==> src/rtl/md_iter.sv <==
// Multiply/divide unit holding architectural HI/LO: fixed-latency multiply and MAC,
// restoring one-bit-per-cycle divider with a final sign-fixup step.
module md_iter #(
  parameter int unsigned WIDTH   = 32,
  parameter int unsigned MUL_LAT = 5
) (
  input  logic             clk,
  input  logic             reset,
  input  logic [3:0]       MDOp,
  input  logic             Start,
  input  logic             IRQ,
  input  logic             eret,
  input  logic [WIDTH-1:0] A,
  input  logic [WIDTH-1:0] B,
  output logic             Busy,
  output logic             Done,
  output logic [WIDTH-1:0] HI,
  output logic [WIDTH-1:0] LO
);

  localparam int unsigned CntMax = (MUL_LAT > WIDTH) ? MUL_LAT : WIDTH;
  localparam int unsigned CntW   = $clog2(CntMax + 1);
  localparam logic [WIDTH-1:0] MinNeg = {1'b1, {(WIDTH-1){1'b0}}};

  typedef enum logic [1:0] {StIdle, StMul, StDiv} state_e;

  state_e            state_q;
  logic [CntW-1:0]   cnt_q;
  logic              fix_q, busy_q, done_q;
  logic              sgn_q, acc_q, sub_q;
  logic [WIDTH-1:0]  a_q, b_q, hi_q, lo_q, quo_q, rem_q, dvs_q;

  logic              issue, is_mul, is_div, is_mthi, is_mtlo, op_signed, op_acc, op_sub;
  logic [WIDTH-1:0]  a_mag, b_mag;

  always_comb begin
    is_mul    = 1'b0;
    is_div    = 1'b0;
    is_mthi   = 1'b0;
    is_mtlo   = 1'b0;
    op_signed = 1'b0;
    op_acc    = 1'b0;
    op_sub    = 1'b0;
    case (MDOp)
      4'd1:    begin is_mul = 1'b1; op_signed = 1'b1; end
      4'd2:    is_mul = 1'b1;
      4'd3:    begin is_div = 1'b1; op_signed = 1'b1; end
      4'd4:    is_div = 1'b1;
      4'd5:    begin is_mul = 1'b1; op_signed = 1'b1; op_acc = 1'b1; end
      4'd6:    begin is_mul = 1'b1; op_acc = 1'b1; end
      4'd7:    begin is_mul = 1'b1; op_signed = 1'b1; op_acc = 1'b1; op_sub = 1'b1; end
      4'd8:    begin is_mul = 1'b1; op_acc = 1'b1; op_sub = 1'b1; end
      4'd9:    is_mthi = 1'b1;
      4'd10:   is_mtlo = 1'b1;
      default: ;
    endcase
  end

  assign issue = Start & ~IRQ & ~eret & ~busy_q;
  assign a_mag = (op_signed & A[WIDTH-1]) ? -A : A;
  assign b_mag = (op_signed & B[WIDTH-1]) ? -B : B;

  // Product is formed from the captured operands; accumulate uses HI/LO, frozen while busy.
  logic [2*WIDTH-1:0] a_ext, b_ext, prod, mul_res;
  assign a_ext   = sgn_q ? {{WIDTH{a_q[WIDTH-1]}}, a_q} : {{WIDTH{1'b0}}, a_q};
  assign b_ext   = sgn_q ? {{WIDTH{b_q[WIDTH-1]}}, b_q} : {{WIDTH{1'b0}}, b_q};
  assign prod    = a_ext * b_ext;
  assign mul_res = !acc_q ? prod : (sub_q ? {hi_q, lo_q} - prod : {hi_q, lo_q} + prod);

  logic [WIDTH:0]   rem_sh, trial;
  logic [WIDTH-1:0] quo_fix, rem_fix, div_hi, div_lo;
  assign rem_sh  = {rem_q, quo_q[WIDTH-1]};
  assign trial   = rem_sh - {1'b0, dvs_q};
  assign quo_fix = (sgn_q & (a_q[WIDTH-1] ^ b_q[WIDTH-1])) ? -quo_q : quo_q;
  assign rem_fix = (sgn_q & a_q[WIDTH-1]) ? -rem_q : rem_q;

  always_comb begin
    div_hi = rem_fix;
    div_lo = quo_fix;
    if (b_q == '0) begin
      div_hi = a_q;
      div_lo = '1;
    end else if (sgn_q && a_q == MinNeg && b_q == '1) begin
      div_hi = '0;
      div_lo = a_q;
    end
  end

  always_ff @(posedge clk or negedge reset) begin
    if (!reset) begin
      state_q <= StIdle;
      cnt_q   <= '0;
      fix_q   <= 1'b0;
      busy_q  <= 1'b0;
      done_q  <= 1'b0;
      sgn_q   <= 1'b0;
      acc_q   <= 1'b0;
      sub_q   <= 1'b0;
      a_q     <= '0;
      b_q     <= '0;
      hi_q    <= '0;
      lo_q    <= '0;
      quo_q   <= '0;
      rem_q   <= '0;
      dvs_q   <= '0;
    end else begin
      done_q <= 1'b0;
      case (state_q)
        StIdle: begin
          if (issue) begin
            if (is_mthi) begin
              hi_q <= A;
            end else if (is_mtlo) begin
              lo_q <= A;
            end else if (is_mul || is_div) begin
              busy_q <= 1'b1;
              a_q    <= A;
              b_q    <= B;
              sgn_q  <= op_signed;
              acc_q  <= op_acc;
              sub_q  <= op_sub;
              if (is_mul) begin
                state_q <= StMul;
                cnt_q   <= CntW'(MUL_LAT - 1);
              end else begin
                state_q <= StDiv;
                cnt_q   <= CntW'(WIDTH - 1);
                fix_q   <= 1'b0;
                quo_q   <= a_mag;
                rem_q   <= '0;
                dvs_q   <= b_mag;
              end
            end
          end
        end
        StMul: begin
          if (cnt_q == '0) begin
            {hi_q, lo_q} <= mul_res;
            state_q      <= StIdle;
            busy_q       <= 1'b0;
            done_q       <= 1'b1;
          end else begin
            cnt_q <= cnt_q - CntW'(1);
          end
        end
        StDiv: begin
          if (fix_q) begin
            hi_q    <= div_hi;
            lo_q    <= div_lo;
            state_q <= StIdle;
            busy_q  <= 1'b0;
            done_q  <= 1'b1;
          end else begin
            quo_q <= {quo_q[WIDTH-2:0], ~trial[WIDTH]};
            rem_q <= trial[WIDTH] ? rem_sh[WIDTH-1:0] : trial[WIDTH-1:0];
            if (cnt_q == '0) fix_q <= 1'b1;
            else             cnt_q <= cnt_q - CntW'(1);
          end
        end
        default: state_q <= StIdle;
      endcase
    end
  end

  assign Busy = busy_q;
  assign Done = done_q;
  assign HI   = hi_q;
  assign LO   = lo_q;

endmodule

==> config.mk <==
export PLATFORM = ihp-sg13g2
export DESIGN_NAME = md_iter
export DESIGN_NICKNAME = d
export VERILOG_FILES = /design/src/rtl/md_iter.sv
export SDC_FILE = /design/constraint.sdc
export NUM_CORES = 2
export LEC_CHECK = 0
export BUFFER_PORTS_ARGS = -buffer_cell sg13g2_buf_2
export CORE_UTILIZATION = 53
export CTS_CLUSTER_DIAMETER = 50
export CTS_CLUSTER_SIZE = 8
export DETAILED_ROUTE_END_ITERATION = 10
export PLACE_DENSITY = 0.78
export SLEW_MARGIN = 40
export SYNTH_ARGS = -nofsm -noshare
export SYNTH_HDL_FRONTEND = slang
export SYNTH_SLANG_ARGS = --single-unit
==> constraint.sdc <==
create_clock -name clk -period 8.75 [get_ports clk]
set_clock_uncertainty 0.15 [all_clocks]
set_input_delay 0.875 -clock clk [delete_from_list [all_inputs] [get_ports clk]]
set_output_delay 0.875 -clock clk [all_outputs]
set_load 0.03 [all_outputs]
Word-level counts from Yosys, hierarchy flattened
Index checks and enable logic that the tools add are counted.

Reduce and logical (&&, ||, !) cells: 22. Bitwise logic cells: 15. Add/subtract/negate cells: 8. Multiplexer cells: 78. Equality and inequality tests: 24. Multiply operators: 1.

Operators by type and width (number): $mux 32 (30); $mux 64 (4); $pmux 32 s3 (2); $neg 32->32 (4); $pmux 32 s2 (2); $add 64x64->64 (1); $eq 32x32->1 const B (2); $mul 64x64->64 (1); $sub 64x64->64 (1); $mux 6 (6); $sub 33x32->33 (1); $logic_not 32->1 (1); $reduce_and 6->1 (5); $mux 1 (21); $ne 2x2->1 const B (10); $pmux 6 s3 (1); $eq 4x3->1 const B (4); $mux 2 (7); $reduce_and 7->1 (2); $eq 4x4->1 const B (3); $reduce_and 5->1 (2); $eq 4x2->1 const B (2); $reduce_or 4->1 (2); $and 1x1->1 (7); 18 further kinds (27).

Flip-flop bits (word level): 238. Input bits: 73. Output and inout bits: 66. Logic and storage cells: 163.

Depth between registers and ports, before layout
Depth after elaboration: 11. Mapped depth: 82. Mapped depth without buffers: 57.

Worst setup path before layout
OpenSTA, ideal clock, no wires.

Path kind: reg-to-reg. Start point: reg b_q[2]. End point: reg hi_q[29] (netlist: HI[29]). Path slack: 0.165 ns. Clock period less this slack: 8.585 ns. Arrival: 8.314 ns. Required time: 8.479 ns. Buffers on the path: 22. Setup time: 0.121 ns. Stages on the path, launching flop included: 80. Path through: dfrbpq_1 buf_8 and2_1 xnor2_1 xnor2_1 buf_4 mux2_1 buf_2 a21oi_1 nor4_1 or4_1 buf_1 o21ai_1 buf_1 a21o_1 buf_1 xor2_1 xor2_1 [... 44 more ...] buf_1 a221oi_1 or4_1 a21oi_1 a221oi_1 nor3_2 a221oi_1 nor3_1 nand2b_1 a22oi_1 a21oi_1 or2_1 or2_1 a22oi_1 xnor2_1 xnor2_1 o21ai_1 nor2b_1.

Cells in the longest elaborated chain, start to end: 7. Elaborated cells on any way between the ends: 14. Classes of those cells: 2 x add/sub; 1 x mul; 1 x eq/ne; 8 x mux; 2 x reduce/logical.

Ends and longest elaborated chain: from (decl) (line 31) `logic [WIDTH-1:0] a_q, b_q, hi_q, lo_q, quo_q, rem_q, dvs_q;`; from (signal assigned) (line 100) `b_q <= '0;`; from (signal assigned) (line 118) `b_q <= B;`; $mux 64 (line 66) `assign b_ext = sgn_q ? {{WIDTH{b_q[WIDTH-1]}}, b_q} : {{WIDTH{1'b0}}, b_q};`; $mul 64x64->64 (line 67) `assign prod = a_ext * b_ext;`; $add 64x64->64 or $sub 64x64->64 (tied branches) (line 68) `assign mul_res = !acc_q ? prod : (sub_q ? {hi_q, lo_q} - prod : {hi_q, lo_q} + prod);`; $mux 64 (2 in series) (line 68); $mux 32 (line 137) `if (cnt_q == '0) begin`; $pmux 32 s3 (*) (line 108) `case (state_q)`; to (signal assigned) (line 138) `{hi_q, lo_q} <= mul_res;`; to (signal assigned) (line 148) `hi_q <= div_hi;`; to (decl) (line 31).

Every way passes the cells marked *; elsewhere a longest branch is shown, timed or not. The select of a mux whose other input is x is not followed. A chain may end at the register's enable or synchronous reset.

Final worst setup path
Start point: reg b_q[5]. End point: reg hi_q[30] (netlist: HI[30]).

Same word-level chain as after synthesis.

==> results_dict.tcl <==
set metrics [dict create \
    die_height_um 584.5 \
    crit_path_max_fanout 8 \
    drc 0 \
    dieArea_um2 341700 \
    final_cell_mix "xnor2_1, buf_1, nand2_1" \
    first_pass_iters 5 \
    crit_type "register to register" \
    metal3_length_mm 184.7 \
    core_um2 301000 \
    via_per_inst 6.436 \
    rows 145 \
    metal2_length_mm 190.8 \
    grt_first_pass_wirelength_mm 642.8 \
    ys_seq_area_share_pct 7.285 \
    syn-num-nets 15030 \
    rsz0062_at_grt "true" \
    max_slew_margin_pct 57.91 \
    root_buffer "buf_16" \
    fin_nets 16360 \
    clk_pin_slew_ps 30 \
    worstSetupEndpointType "register" \
    synth_warnings 1 \
    ctsHoldBuffers 0 \
    num_vias 105100 \
    slew_viol_final 0 \
    grt_use_metal2_pct 36.97 \
    wl_per_cell_um 26.62 \
    grt_pass1_vias 92100 \
    drtIter0Drc 9259 \
    ios 139 \
    hold_path_class "register to register" \
    grt_use_total_pct 15.58 \
    tap_cells 0 \
    post-dp-hpwl_mm 367.2 \
    ys_ff_latch 238 \
    crit_top_cell "o21ai_1" \
    antenna_found_initial 3 \
    min_period_ps 9263 \
    drv_fanout 1 \
    clk_path_buf_depth 3 \
    clk_latency_ps 290 \
    initial_core_util_pct 53.18 \
    grt_max_degree 9 \
    worst-slew-pin-transition_ps 1055 \
    syn_to_final_growth_pct 8.630 \
    overflow 0 \
    syn_area_um2 160100 \
    gp_routability_congestion 0.5899 \
    cpPeakStageDelay_ps 210 \
    synth-main-ff-cell "dfrbpq_1" \
    avgSynthCellArea_um2 10.70 \
    fp.dieW_um 584.5 \
    clock.fmax_mhz 108.0 \
    postSynthCellCount 14960 \
    status "complete, but fails checks" \
    grt_use_metal4_pct 2.338 \
    setup_viol 7 \
    critPathTopFamily "compound AO/OA/AOI/OAI gates" \
    violations "max-fanout violations, negative setup slack" \
    antenna_left 0 \
    drive_gt1_share_pct 5.423 \
    final_common_cell "xnor2_1" \
    worst-path-buf-inv 17 \
    io_buffers 138 \
    cts_tree "built" \
    busiest_layer "Metal2" \
    crit_slowest_cell "xor2_1" \
    layoutNonFillerInstCount 16320 \
    final_hold_viol_count 0 \
    route.metal4.wl_mm 55.97 \
    metal3_usage_pct 24.18 \
    numCtsBuffers 52 \
    cap_violations 0 \
    arrival_ps 9260 \
    placed_cells 15950 \
    startpoint_type "register" \
    cp.required_ps 8750 \
    setup_ws_ps -512.8 \
    h-tree-depth 3 \
    synth_cell_type_count 38 \
    cts.sinks 238 \
    fin_crit_sh_pct 105.9 \
    totalWireLength_mm 434.5 \
]
worst register-to-register path: cells and delay by family (launching register included):
family	cells	stage delay [ps]
buffers and inverters	17	1760
AND/OR/NAND/NOR	21	2590
flip-flops	1	190
XOR/XNOR	7	1050
AO/OA/AOI/OAI	27	3370
synth_stat cells (3+ instances only):
library cell / count / area share [%]
a21o_1: 275 / 2.2
a21oi_1: 1025 / 5.8
a21oi_2: 6 / 0.054
a221oi_1: 189 / 1.7
a22oi_1: 317 / 2.1
and2_1: 424 / 2.4
and3_1: 75 / 0.60
and4_1: 36 / 0.33
buf_1: 1412 / 6.4
buf_2: 205 / 1.2
buf_4: 127 / 1.2
buf_8: 78 / 1.1
dfrbpq_1: 238 / 7.3
inv_1: 427 / 1.5
mux2_1: 143 / 1.6
nand2_1: 2188 / 9.9
nand2_2: 3 / 0.020
nand2b_1: 350 / 2.0
nand3_1: 270 / 1.5
nand3b_1: 37 / 0.29
nand4_1: 206 / 1.4
nor2_1: 1200 / 5.4
nor2_2: 7 / 0.048
nor2b_1: 231 / 1.3
nor3_1: 211 / 1.2
nor3_2: 6 / 0.061
nor4_1: 59 / 0.40
nor4_2: 6 / 0.082
o21ai_1: 1531 / 8.7
or2_1: 328 / 1.9
or3_1: 72 / 0.57
or4_1: 14 / 0.13
xnor2_1: 2466 / 22
xor2_1: 788 / 7.1
metal layers:
layer | vias to the layer above | part of all wire (%)
Metal5 | - | 0.69
Metal1 | 51350 | -
Metal4 | 239 | 13
Metal2 | 47150 | 44
Metal3 | 6323 | 43
final cells by class:
cell class                      count  area [um2]
Antenna cell                        6       32.66
Clock buffer                       70        3045
Clock inverter                     16       127.0
Fill cell                       17540      127100
Inverter                          428        2333
Multi-Input combinational cell  12470      130800
Sequential cell                   238       11690
Timing Repair Buffer             3099       25830
kinds of logic after synthesis:
family                    count (synthesis)  synth area share [%]
and+or+nand+nor                        5723                 29.57
AOI/OAI and AO/OA                      3345                 20.61
xor gates and xnor gates               3254                 29.51
buffers and inverters                  2251                 11.35
DFF                                     238                 7.285
muxes                                   145                 1.669
flip-flops by register name, indices dropped and copies added, names as in the netlist:
register	flops
Busy	1
Done	1
HI	32
LO	32
a_q	32
acc_q	1
b_q	32
cnt_q	6
dvs_q	32
fix_q	1
quo_q	32
rem_q	32
sgn_q	1
state_q	2
sub_q	1
metrics by stage:
stage | TNS, ps | hold WS (ps) | instance area (um2) | util [%] | worst slack (ps)
after floorplan | 0 | 102.7 | 160100 | - | 165.1
after global placement | -931.5 | 117.0 | 167400 | 55.60 | -278.1
after detailed placement | -1524 | 116.2 | 167400 | 55.60 | -360.2
after CTS | -8.908 | 125.4 | 171800 | 57.09 | -8.908
after global routing | -9394 | 144.9 | 173800 | 57.76 | -1308
final | -2417 | 128.1 | 173900 | 57.77 | -512.8
worst paths after layout:
path,from,endpoint,slack (ps),cells past startpoint
min in group asynchronous,reset,cnt_q[5],850,2
worst max register to register,b_q[5],HI[30],-510,72
worst min register to register,cnt_q[5],cnt_q[5],130,2
worst max-delay path,b_q[5],HI[30],-510,72
worst min-delay path,cnt_q[5],cnt_q[5],130,2
max in group asynchronous,reset,a_q[18],6170,7
repair_timing:
| action | CTS | global route |
|---|---|---|
| endpoints found under the setup margin | 6 | 15 |
| setup buffers | 124 | 169 |
| resized for setup | 86 | 173 |
| pin swaps | 136 | 264 |
Power is left out: the tool's default activity adds up to more than one toggle a clock period on the data nets, which glitch-free logic cannot reach.
